[src/rtl/mem_arbiter_if.sv]
// One requestor port of the data-RAM arbiter: request/address/data in, grant and
// read return out. The requestor uses the master modport, the arbiter the slave.
interface mem_arbiter_if #(
   parameter int unsigned WORD_SIZE  = 20,
   parameter int unsigned ADDR_WIDTH = 16
) ();
   logic                  req;
   logic [ADDR_WIDTH-1:0] addr;
   logic [WORD_SIZE-1:0]  wdata;
   logic                  we;
   logic                  lock;
   logic                  gnt;
   logic                  rvalid;
   logic [WORD_SIZE-1:0]  rdata;

   modport master (
      output req, addr, wdata, we, lock,
      input  gnt, rvalid, rdata
   );

   modport slave (
      input  req, addr, wdata, we, lock,
      output gnt, rvalid, rdata
   );
endinterface

[src/rtl/mem_arbiter.sv]
// Round-robin arbiter with optional bus lock in front of the single-port data RAM.
// Tracks the RAM's one-cycle read latency and steers rvalid to the issuing master.
module mem_arbiter #(
   parameter int unsigned WORD_SIZE  = 20,
   parameter int unsigned ADDR_WIDTH = 16
) (
   input  logic                 clk,
   input  logic                 reset_n,
   mem_arbiter_if.slave         m0,
   mem_arbiter_if.slave         m1,
   output logic [WORD_SIZE-1:0] mem_addr_o,
   output logic [WORD_SIZE-1:0] mem_value_o,
   output logic                 mem_write_o,
   input  logic [WORD_SIZE-1:0] mem_value_i
);

   logic                  last_gnt_q;
   logic                  locked_q;
   logic                  lock_owner_q;
   logic                  rd_pending_q;
   logic                  rd_owner_q;
   logic [WORD_SIZE-1:0]  addr_q;
   logic [WORD_SIZE-1:0]  value_q;

   logic                  gnt_valid;
   logic                  gnt_sel;
   logic [ADDR_WIDTH-1:0] sel_addr;
   logic [WORD_SIZE-1:0]  sel_addr_ext;
   logic [WORD_SIZE-1:0]  sel_wdata;
   logic                  sel_we;
   logic                  sel_lock;

   always_comb begin
      gnt_valid = 1'b0;
      gnt_sel   = 1'b0;
      if (locked_q && (lock_owner_q ? m1.req : m0.req)) begin
         gnt_valid = 1'b1;
         gnt_sel   = lock_owner_q;
      end else if (m0.req && m1.req) begin
         gnt_valid = 1'b1;
         gnt_sel   = ~last_gnt_q;
      end else if (m0.req) begin
         gnt_valid = 1'b1;
         gnt_sel   = 1'b0;
      end else if (m1.req) begin
         gnt_valid = 1'b1;
         gnt_sel   = 1'b1;
      end
      // Grants are combinational, so suppress them while reset is held.
      if (!reset_n) begin
         gnt_valid = 1'b0;
      end
   end

   always_comb begin
      sel_addr  = gnt_sel ? m1.addr  : m0.addr;
      sel_wdata = gnt_sel ? m1.wdata : m0.wdata;
      sel_we    = gnt_sel ? m1.we    : m0.we;
      sel_lock  = gnt_sel ? m1.lock  : m0.lock;
   end

   assign sel_addr_ext = {{(WORD_SIZE - ADDR_WIDTH){1'b0}}, sel_addr};

   assign m0.gnt = gnt_valid & ~gnt_sel;
   assign m1.gnt = gnt_valid & gnt_sel;

   // With no grant the RAM keeps seeing the last address; the resulting read is unused.
   assign mem_addr_o  = gnt_valid ? sel_addr_ext : addr_q;
   assign mem_value_o = gnt_valid ? sel_wdata    : value_q;
   assign mem_write_o = gnt_valid & sel_we;

   always_ff @(posedge clk or negedge reset_n) begin
      if (!reset_n) begin
         last_gnt_q   <= 1'b1;
         locked_q     <= 1'b0;
         lock_owner_q <= 1'b0;
         rd_pending_q <= 1'b0;
         rd_owner_q   <= 1'b0;
         addr_q       <= '0;
         value_q      <= '0;
      end else if (gnt_valid) begin
         last_gnt_q   <= gnt_sel;
         locked_q     <= sel_lock;
         lock_owner_q <= gnt_sel;
         rd_pending_q <= ~sel_we;
         rd_owner_q   <= gnt_sel;
         addr_q       <= sel_addr_ext;
         value_q      <= sel_wdata;
      end else begin
         rd_pending_q <= 1'b0;
         locked_q     <= 1'b0;
      end
   end

   assign m0.rvalid = rd_pending_q & ~rd_owner_q;
   assign m1.rvalid = rd_pending_q & rd_owner_q;
   assign m0.rdata  = mem_value_i;
   assign m1.rdata  = mem_value_i;

endmodule

[src/flat_wrapper.sv]
// flat-port wrapper written by rule: the top's interface ports become plain ports
module mem_arbiter_flat 
#(
   parameter int unsigned WORD_SIZE  = 20,
   parameter int unsigned ADDR_WIDTH = 16
)
  (clk, reset_n, mem_addr_o, mem_value_o, mem_write_o, mem_value_i, m0_req, m0_addr, m0_wdata, m0_we, m0_lock, m0_gnt, m0_rvalid, m0_rdata, m1_req, m1_addr, m1_wdata, m1_we, m1_lock, m1_gnt, m1_rvalid, m1_rdata);
  mem_arbiter_if #(.WORD_SIZE(WORD_SIZE), .ADDR_WIDTH(ADDR_WIDTH)) m0_i ();
  mem_arbiter_if #(.WORD_SIZE(WORD_SIZE), .ADDR_WIDTH(ADDR_WIDTH)) m1_i ();
  input  logic clk;
  input  logic reset_n;
  output logic [WORD_SIZE-1:0] mem_addr_o;
  output logic [WORD_SIZE-1:0] mem_value_o;
  output logic mem_write_o;
  input  logic [WORD_SIZE-1:0] mem_value_i;
  input wire logic [$bits(m0_i.req)-1:0] m0_req;
  input wire logic [$bits(m0_i.addr)-1:0] m0_addr;
  input wire logic [$bits(m0_i.wdata)-1:0] m0_wdata;
  input wire logic [$bits(m0_i.we)-1:0] m0_we;
  input wire logic [$bits(m0_i.lock)-1:0] m0_lock;
  output wire logic [$bits(m0_i.gnt)-1:0] m0_gnt;
  output wire logic [$bits(m0_i.rvalid)-1:0] m0_rvalid;
  output wire logic [$bits(m0_i.rdata)-1:0] m0_rdata;
  input wire logic [$bits(m1_i.req)-1:0] m1_req;
  input wire logic [$bits(m1_i.addr)-1:0] m1_addr;
  input wire logic [$bits(m1_i.wdata)-1:0] m1_wdata;
  input wire logic [$bits(m1_i.we)-1:0] m1_we;
  input wire logic [$bits(m1_i.lock)-1:0] m1_lock;
  output wire logic [$bits(m1_i.gnt)-1:0] m1_gnt;
  output wire logic [$bits(m1_i.rvalid)-1:0] m1_rvalid;
  output wire logic [$bits(m1_i.rdata)-1:0] m1_rdata;
  assign m0_i.req = m0_req;
  assign m0_i.addr = m0_addr;
  assign m0_i.wdata = m0_wdata;
  assign m0_i.we = m0_we;
  assign m0_i.lock = m0_lock;
  assign m0_gnt = m0_i.gnt;
  assign m0_rvalid = m0_i.rvalid;
  assign m0_rdata = m0_i.rdata;
  assign m1_i.req = m1_req;
  assign m1_i.addr = m1_addr;
  assign m1_i.wdata = m1_wdata;
  assign m1_i.we = m1_we;
  assign m1_i.lock = m1_lock;
  assign m1_gnt = m1_i.gnt;
  assign m1_rvalid = m1_i.rvalid;
  assign m1_rdata = m1_i.rdata;
  mem_arbiter #(.WORD_SIZE(WORD_SIZE), .ADDR_WIDTH(ADDR_WIDTH)) u_core (.clk(clk), .reset_n(reset_n), .m0(m0_i), .m1(m1_i), .mem_addr_o(mem_addr_o), .mem_value_o(mem_value_o), .mem_write_o(mem_write_o), .mem_value_i(mem_value_i));
endmodule
[config.mk]
export PLATFORM = ihp-sg13g2
export DESIGN_NAME = mem_arbiter_flat
export DESIGN_NICKNAME = d
export VERILOG_FILES = /design/src/rtl/mem_arbiter_if.sv /design/src/rtl/mem_arbiter.sv /design/src/flat_wrapper.sv
export SDC_FILE = /design/constraint.sdc
export NUM_CORES = 1
export LEC_CHECK = 0
export CAP_MARGIN = 20
export CORE_MARGIN = 35
export CORE_UTILIZATION = 47
export DETAILED_ROUTE_END_ITERATION = 6
export DONT_BUFFER_PORTS = 1
export GPL_TIMING_DRIVEN = 0
export PLACE_DENSITY_LB_ADDON = 0.15
export SLEW_MARGIN = 5
export SYNTH_ARGS = -nofsm -noshare
export SYNTH_HDL_FRONTEND = slang
export SYNTH_SLANG_ARGS = --single-unit
[constraint.sdc]
create_clock -name clk -period 2.1 [get_ports clk]
set_clock_uncertainty 0.05 [all_clocks]
set_input_delay 0.21 -clock clk [delete_from_list [all_inputs] [get_ports clk]]
set_output_delay 0.21 -clock clk [all_outputs]
set_load 0.005 [all_outputs]
---- Word level (Yosys, flattened, before mapping) ----
Cells that the tools add are included.
storage, ports and cells
  register bits after elaboration ......... 44
  input bits .............................. 100
  output and inout port bits .............. 85
operators by class
  multiplexer cells ....................... 17
  bitwise gates (word level) .............. 9
  reductions and logical operators ........ 2
operator list
  kind                 count
  $mux W20             3
  $mux W16             1
  $mux W1              13
  $and A1 B1 Y1        5
  $not A1 Y1           4
  $logic_and A1 B1 Y1  2

---- Longest topological paths before layout ----
Gate-level depths: netlist of run 1.
  word-level depth ........................ 7
  depth in mapped cells ................... 7

---- Worst setup path before layout of run 1 ----
No wires, ideal clock.
  path type ............................... flip-flop to output port
  from .................................... register u_core.locked_q
  to ...................................... output port mem_addr_o[0]
  arrival time ............................ 847 ps
  path slack .............................. 993 ps
  cell stages (with the launch flop) ...... 8
  path through ............................ dfrbpq_1 -> mux2_2 -> or2_1 -> buf_4 -> buf_8 -> buf_8 -> and4_1 -> nand2b_1
on the way
  word-level cells in the longest chain between the ends .. 4
  elaborated cells between the ends (all ways) .. 6
  those cells by class .................... 5 x mux; 1 x reduce/logical
ends and longest elaborated chain
  item                                        line                                  source
  start: declaration                          mem_arbiter.sv:18                     logic locked_q;
  start signal: assignment                    mem_arbiter.sv:83                     locked_q <= sel_lock;
  $logic_and A1 B1 Y1 (*)                     mem_arbiter.sv:36                     if (locked_q && (lock_owner_q ? m1.req : m0.req)) begin
  $mux W1                                     mem_arbiter.sv:36
  $mux W16 / $mux W1 (equally long branches)  mem_arbiter.sv:56, mem_arbiter.sv:50
  $mux W20 (*)                                mem_arbiter.sv:68                     assign mem_addr_o = gnt_valid ? sel_addr_ext : addr_q;
  end: declaration                            flat_wrapper.sv:12                    output logic [WORD_SIZE-1:0] mem_addr_o;
Mark *: on every way between the ends. The rest lies on a longest branch, timed or not.

---- Final worst setup path of run 1 ----
  from .................................... register u_core.lock_owner_q
  to ...................................... output port mem_addr_o[6]
on the way
  word-level cells in the longest chain between the ends .. 5
  elaborated cells between the ends (all ways) .. 7
  those cells by class .................... 6 x mux; 1 x reduce/logical
ends and longest elaborated chain
  item                                        line                                  source
  start: declaration                          mem_arbiter.sv:19                     logic lock_owner_q;
  start signal: assignment                    mem_arbiter.sv:84                     lock_owner_q <= gnt_sel;
  $mux W1                                     mem_arbiter.sv:36
  $logic_and A1 B1 Y1                         mem_arbiter.sv:36
  $mux W1                                     mem_arbiter.sv:36
  $mux W16 / $mux W1 (equally long branches)  mem_arbiter.sv:56, mem_arbiter.sv:50
  $mux W20 (*)                                mem_arbiter.sv:68
Marked as above.

==> impl_metrics.yaml, run 1 <==
setup_path:
  crit_cells: 9
  r2r-end: "u_core.addr_q[6]"
  critPathKind: "flop to primary output"
  worstPathMaxFanout: 8
  critical_path.slowest_cell: "dfrbpq_1"
  crit_end: "mem_addr_o[6]"
  worstPathCellList: "mux2_2 -> or2_1 -> buf_4 -> buf_8 -> buf_1 -> buf_8 -> buf_1 -> and4_1 -> nand2b_1"
  reg2reg_setup_slack_ns: 0.58
  worstPathArrival_ns: 1.57
  path_delay_family: "buffers and inverters"
  cp.required_ns: 1.84
  reg2reg_from: "u_core.lock_owner_q"
  critPathLaunchType: "flop"
  cp_num_buf_inv: 5
  worst_r2r_path_depth: 9
  cp-startpoint: "u_core.lock_owner_q"
  critPathCaptureType: "primary output"
  critPathMaxStageDelay_ns: 0.21
sta:
  setup_viol: 0
  finalMaxSlewViolations: 0
  drv_fanout: 0
  slew_headroom_pct: 92.6
  period_minus_slack_ns: 1.83
  period_share_pct: 87.2
  fin_setup_tns_ns: 0
  tightest_slew_ns: 0.185
  hold_viol_final: 0
  rsz0062_at_grt: "false"
  fmax_mhz: 546
die:
  rows: 24
  design.die.area_um2: 26900
  initial_core_util_pct: 48.9
  ios: 185
  coreArea_um2: 8490
  tap_cells: 0
  die_w_um: 164
  die_y_um: 164
drt:
  via_per_inst: 6.66
  dr.pass1.iters: 4
  dr.first_iter.drc_count: 104
  wl_per_cell_um: 52.9
  vias: 1817
  ant_nets: 0
  drc: 0
  wl_um: 14500
logic_synthesis:
  yosys_warnings: 1
  synth_flop_cell: "dfrbpq_1"
  synth_common_cells: "buf_1, dfrbpq_1, a22oi_1, and4_1, nand2b_1"
  yosysTopAreaCellShare_pct: 51.9
  ys_top_cells_by_area: "dfrbpq_1, and4_1, a22oi_1"
  synthCells: 240
  synthesis.area_um2: 4150
  synth-seq-cells: 44
  synth-seq-area-share_pct: 51.9
  avgSynthCellArea_um2: 17.3
  yosysMostFrequentCell: "buf_1"
  syn_nets: 340
  synth.distinct_cells: 21
  synth_area_leader_cell: "dfrbpq_1"
clock_network:
  ctsHoldBuffers: 0
  post-cts-setup-buffers: 0
  tritoncts: "built"
  cts.sinks: 44
  clk_latency_ns: 0.23
  cts_made_buffers: 9
  cts_htree_levels: 3
  cts_max_path_buffers: 2
  ctsResizeCount: 0
  clkTransAtPathRegs_ns: 0.04
  cts_root_buf: "buf_4"
layout:
  utilization_pct: 52.4
  layout-drive-gt1-share_pct: 6.59
  synthToLayoutAreaGrowth_pct: 7.16
  nets: 371
  diodes: 0
placement:
  portBuffers: 0
  gp_congestion: 0.578
  post-dp-hpwl_um: 12400
global_route:
  antenna_found_initial: 0
  grt_pass1_wl_um: 18800
  grt_overflow_total: 0
  track_usage_pct: 7.02
  grt_pass1_vias: 1929
  grt_max_degree: 49
min_path:
  hold_path_class: "input pin to asynchronous set/reset pin"
pwr:
  powerDensity_nw_per_um2: 426
  power_leakage_nw: 272
  ir_worst_vdd_mv: 2.68
job:
  maxCapViolCount: 0
run_status:
  status: "completed"
[metal layers]
layer	wire length [um]	share of wire, %	up-vias	global-route usage [%]
Metal3	6230	43	41	11.1
Metal4	282	2.0	0	0
Metal1	-	-	920	-
Metal2	7940	55	856	17.7
Metal5	0	0	-	0
[layout by cell type (no fill, tap or decap)]
master,instances
mux2_2,1
or2_1,1
buf_8,2
buf_2,3
a21oi_2,1
nor2_1,2
nor2b_1,2
buf_1,75
a22oi_1,37
a21oi_1,1
and3_1,1
and4_1,36
nand3_1,2
inv_1,6
nand2b_1,36
a21o_1,3
buf_4,11
and2_1,6
nand2_1,2
dfrbpq_1,44
o21ai_1,1
[how the worst min path moves through the flow]
stage | to | slack [ns]
floorplan | u_core.addr_q[16] | 0.21
global placement | u_core.addr_q[18] | 0.24
detailed placement | u_core.addr_q[19] | 0.24
CTS | u_core.value_q[2] | 0.04
global route | u_core.value_q[2] | 0.006
finish | u_core.value_q[2] | 0.03
[power by group]
part | internal, mW | switching [mW]
Clock | 0.163 | 0.189
Combinational | 0.103 | 0.153
Sequential | 1.27 | 0.0198
Total | 1.54 | 0.361
[flip-flops by register name, indices dropped and copies added, names as in the netlist]
name,flops
u_core.last_gnt_q,1
u_core.rd_pending_q,1
u_core.locked_q,1
u_core.lock_owner_q,1
u_core.addr_q,20
u_core.value_q,20
[cell type report]
cell class	instances	area, um^2
inverters	2	10.9
flip-flops and latches	44	2160
plain buffers	62	503
multi-input cells	132	1480
clock inverters	4	21.8
fillers	496	4040
repair buffers	20	145
clock buffers	9	131
[kinds of logic (layout without fill, tap and decap cells)]
logic type / after synthesis / after routing / synth area share, %
AOI/OAI and AO/OA: 43 / 43 / 11.4
buffers and inverters: 64 / 97 / 12.4
DFF: 44 / 44 / 51.9
muxes: 1 / 1 / 0.481
and+or+nand+nor: 88 / 88 / 23.9
[worst reg2reg max path: stages (launching register included)]
cell and delay [ns]:
dfrbpq_1 0.21, mux2_2 0.14, or2_1 0.08, buf_4 0.09, buf_8 0.07, buf_1 0.17
buf_8 0.13, buf_1 0.15, and4_1 0.20, nand2b_1 0.11
[metrics by stage]
step | worst slack (ns) | cell area [um^2] | hold slack, ns | instances | total power [mW]
3_5_place_dp | 0.519 | 4300 | 0.242 | 260 | 1.57
3_3_place_gp | 0.884 | 4150 | 0.243 | 240 | 1.55
2_1_floorplan | 0.993 | 4150 | 0.211 | 240 | 1.47
4_1_cts | 0.257 | 4450 | 0.0385 | 273 | 1.91
6_report | 0.268 | 4450 | 0.0289 | 273 | 1.90
5_1_grt | 0.131 | 4450 | 0.00607 | 273 | 1.97
Note: power is estimated with default switching activity, not from simulation.
==> run 2: changes to the inputs <==
- CORE_UTILIZATION: 47 -> 50
==> run 2 against run 1 <==
Net effect:
- first-iteration DRC count fell by 4.8%
- via count down 1.3%
- register-to-register slack better by 0.03 ns
- clock power down 1%
- power down 0.12%
- largest cell class unchanged
- largest power group unchanged
- global-route usage increased by 0.23 points
- critical path type unchanged
- final area is the same
- sequential share of layout area unchanged
==> impl_metrics.yaml, run 2 (synthesis results as in run 1) <==
die:
  initial_core_util_pct: 52.7
  die_w_um: 161
  die_y_um: 161
  design.die.area_um2: 26000
  tap_cells: 0
  ios: 185
  coreArea_um2: 7890
  rows: 23
setup_path:
  critPathLaunchType: "flop"
  reg2reg_from: "u_core.locked_q"
  r2r-end: "u_core.addr_q[5]"
  worst_r2r_path_depth: 8
  worstPathMaxFanout: 8
  cp.required_ns: 1.84
  critPathCaptureType: "primary output"
  worstPathArrival_ns: 1.54
  reg2reg_setup_slack_ns: 0.61
  cp-startpoint: "u_core.locked_q"
  critPathKind: "flop to primary output"
layout:
  fin_cells: 273
  final_common_cell: "buf_1"
  synthToLayoutAreaGrowth_pct: 7.16
  layout-drive-gt1-share_pct: 6.59
  utilization_pct: 56.4
  nets: 371
  diodes: 0
  reg.largest.list: "u_core.addr_q (20), u_core.value_q (20)"
  final_cell_mix: "buf_1, dfrbpq_1, a22oi_1, and4_1, nand2b_1"
  fin_area_um2: 4450
run_status:
  status: "completed"
global_route:
  grt_pass1_wl_um: 19000
  grt_max_degree: 49
  track_usage_pct: 7.25
  grt_use_metal4_pct: 0
  grt_overflow_total: 0
  busiest_layer: "Metal2"
  grt.metal2_usage_pct: 17.7
  antenna_found_initial: 0
  grt_pass1_vias: 1988
  gr-usage-metal3_pct: 11.9
drt:
  drc: 0
  wl_um: 14400
  via_per_inst: 6.57
  wl_per_cell_um: 52.8
  ant_nets: 0
  dr.first_iter.drc_count: 99
  dr.pass1.iters: 4
  vias: 1794
min_path:
  hold_path_class: "input pin to asynchronous set/reset pin"
sta:
  tightest_slew_ns: 0.200
  hold_viol_final: 0
  slew_headroom_pct: 92.0
  fmax_mhz: 555
  setup_viol: 0
  period_minus_slack_ns: 1.80
  period_share_pct: 85.9
  rsz0062_at_grt: "false"
  drv_fanout: 0
  finalMaxSlewViolations: 0
  fin_setup_tns_ns: 0
clock_network:
  cts_htree_levels: 3
  post-cts-setup-buffers: 0
  ctsHoldBuffers: 0
  cts.sinks: 44
  clk_latency_ns: 0.23
  clkTransAtPathRegs_ns: 0.04
  tritoncts: "built"
  cts_made_buffers: 9
  ctsResizeCount: 0
  cts_root_buf: "buf_4"
  cts_max_path_buffers: 2
pwr:
  ir_worst_vdd_mv: 3.64
  p_total_mw: 1.89
  power_leakage_nw: 233
  powerDensity_nw_per_um2: 426
placement:
  gp_congestion: 0.589
  place_inst: 260
  placed_cell_area_um2: 4300
  portBuffers: 0
  post-dp-hpwl_um: 12400
job:
  maxCapViolCount: 0
-- run 2: cell counts in the layout (fill, tap and decap cells not counted) --
Identical to the previous run, type by type.
-- run 2: layout make-up --
| class | count | area [um^2] |
|---|---|---|
| plain buffers | 62 | 503 |
| clock buffers | 9 | 131 |
| clock inverters | 4 | 21.8 |
| fillers | 448 | 3440 |
| inverters | 2 | 10.9 |
| multi-input cells | 132 | 1480 |
| flip-flops and latches | 44 | 2160 |
| repair buffers | 20 | 145 |
-- run 2: worst max-delay path by stage --
stage                          endpoint  depth (start not counted)  slack, ns
after floorplan           mem_addr_o[0]                          7       0.99
after global placement    mem_addr_o[4]                          4       0.87
after detailed placement  mem_addr_o[5]                          8       0.54
after CTS                 mem_addr_o[7]                          8       0.26
after global routing      mem_addr_o[5]                          8       0.14
final                     mem_addr_o[5]                          8       0.30
-- run 2: metrics by stage --
step	setup WS [ns]	hold slack, ns
3_5_place_dp	0.536	0.242
4_1_cts	0.260	0.0398
6_report	0.297	0.0260
3_3_place_gp	0.867	0.243
5_1_grt	0.140	0.0294
2_1_floorplan	0.993	0.211
-- run 2: layer usage --
layer / vias to the layer above / share of wire [%] / routed length (um)
Metal1: 925 / - / -
Metal2: 849 / 54 / 7750
Metal4: 0 / 0.91 / 131
Metal5: - / 0 / 0
Metal3: 20 / 45 / 6530
-- run 2: where the power goes --
| part | switching [mW] | internal (mW) | total, mW |
|---|---|---|---|
| registers | 0.0202 | 1.27 | 1.29 |
| logic | 0.153 | 0.103 | 0.257 |
| clock network | 0.185 | 0.163 | 0.348 |
-- run 2: critical path, stage by stage, from the launching register on --
cell      delay (ns)
dfrbpq_1        0.18
mux2_2          0.19
a21oi_2         0.10
buf_4           0.12
buf_1           0.18
buf_2           0.15
buf_1           0.19
a22oi_1         0.10
nand2b_1        0.10
==> run 3: changes to the inputs <==
- clock period: 2.1 -> 1.85 ns (I/O delays scaled with it)
==> run 3 against run 2 <==
Net effect:
- worst hold slack lost 0.025 ns
- die area did not move
- critical endpoint unchanged
- critical path depth unchanged
- routed wire length is essentially flat
- sequential share of layout area hardly changed
- clock power rose by 14%
- core utilization hardly changed
- critical path type unchanged
- final area barely moved
- sequential power rose by 13%
==> impl_metrics.yaml, run 3 (synthesis results as in run 1) <==
run_status:
  status: "completed"
sta:
  finalMaxSlewViolations: 0
  rsz0062_at_grt: "false"
  slew_headroom_pct: 92.0
  fin_setup_tns_ns: 0
  setup_viol: 0
  tightest_slew_ns: 0.201
  drv_fanout: 0
  period_minus_slack_ns: 1.63
  fmax_mhz: 615
  period_share_pct: 87.9
  hold_viol_final: 0
clock_network:
  cts_htree_levels: 3
  cts_made_buffers: 9
  clk_latency_ns: 0.23
  clkTransAtPathRegs_ns: 0.04
  cts_root_buf: "buf_4"
  post-cts-setup-buffers: 0
  cts_max_path_buffers: 2
  ctsResizeCount: 0
  tritoncts: "built"
  cts.sinks: 44
  ctsHoldBuffers: 0
drt:
  via_per_inst: 6.59
  wl_per_cell_um: 52.8
  wl_metal3_um: 6540
  dr.pass1.iters: 4
  dr.first_iter.drc_count: 100
  wl_metal4_um: 161
  wl_metal2_um: 7710
  vias: 1799
  drc: 0
  ant_nets: 0
  wl_um: 14400
setup_path:
  critPathCaptureType: "primary output"
  worstPathArrival_ns: 1.39
  critPathLaunchType: "flop"
  r2r-end: "u_core.addr_q[5]"
  worst_r2r_path_depth: 8
  worstPathMaxFanout: 8
  cp.required_ns: 1.62
  reg2reg_from: "u_core.locked_q"
  critPathKind: "flop to primary output"
  reg2reg_setup_slack_ns: 0.51
die:
  tap_cells: 0
  design.die.area_um2: 26000
  die_w_um: 161
  rows: 23
  ios: 185
  coreArea_um2: 7890
  initial_core_util_pct: 52.7
  die_y_um: 161
global_route:
  grt_max_degree: 49
  track_usage_pct: 7.25
  antenna_found_initial: 0
  grt_overflow_total: 0
  grt_pass1_wl_um: 19000
  grt_pass1_vias: 1988
pwr:
  power_leakage_nw: 233
  powerDensity_nw_per_um2: 483
  ir_worst_vdd_mv: 4.13
layout:
  fin_cells: 273
  layout-drive-gt1-share_pct: 7.33
  diodes: 0
  nets: 371
  reg.largest.list: "u_core.addr_q (20), u_core.value_q (20)"
  final_cell_mix: "buf_1, dfrbpq_1, a22oi_1, and4_1, nand2b_1"
  final_common_cell: "buf_1"
  synthToLayoutAreaGrowth_pct: 7.25
placement:
  post-dp-hpwl_um: 12400
  gp_congestion: 0.589
  place_inst: 260
  portBuffers: 0
min_path:
  hold_path_class: "input pin to asynchronous set/reset pin"
job:
  maxCapViolCount: 0
-- run 3: changes by cell type in the layout (fill, tap and decap cells not counted) --
cell | before | now
buf_2 | 3 | 5
buf_1 | 75 | 73
-- run 3: worst max path at each step --
stage / start / to / slack, ns
2_1_floorplan: u_core.locked_q / mem_addr_o[0] / 0.77
3_3_place_gp: reset_n / mem_addr_o[4] / 0.67
3_5_place_dp: u_core.locked_q / mem_addr_o[5] / 0.31
4_1_cts: u_core.locked_q / mem_addr_o[7] / 0.03
5_1_grt: u_core.lock_owner_q / mem_addr_o[5] / 0.09
6_report: u_core.locked_q / mem_addr_o[5] / 0.22
-- run 3: cell type report --
cell class	instances	area, um^2
inverters	2	10.9
clock inverters	4	21.8
repair buffers	20	149
flip-flops and latches	44	2160
plain buffers	62	503
clock buffers	9	131
multi-input cells	132	1480
fillers	448	3430
-- run 3: report_power, final --
group          internal (mW)  total (mW)  switching [mW]
clock network          0.185       0.396           0.211
registers               1.44        1.46          0.0230
logic                  0.118       0.292           0.174
-- run 3: worst max-delay path, cell delays in order, from the launching register on --
cell and delay (ns):
dfrbpq_1 0.18, mux2_2 0.19, a21oi_2 0.10, buf_4 0.12, buf_2 0.13, buf_2 0.12, buf_2 0.14, a22oi_1 0.08
nand2b_1 0.10
-- run 3: layer usage --
layer,vias up,part of all wire (%),track usage (%)
Metal5,-,0,0
Metal4,0,1.1,0
Metal3,25,45,11.9
Metal2,851,53,17.7
Metal1,923,-,-
-- run 3: metrics by stage --
stage                     hold WS, ns  instance area, um^2  worst slack, ns  power (mW)  utilization [%]
final                         0.00107                 4450            0.224        2.15             56.5
after global routing          0.00441                 4450           0.0876        2.24             56.5
after CTS                      0.0148                 4450           0.0349        2.17             56.4
after detailed placement        0.242                 4300            0.311        1.78             54.5
after global placement          0.243                 4150            0.667        1.76             52.7
after floorplan                 0.211                 4150            0.768        1.67                -
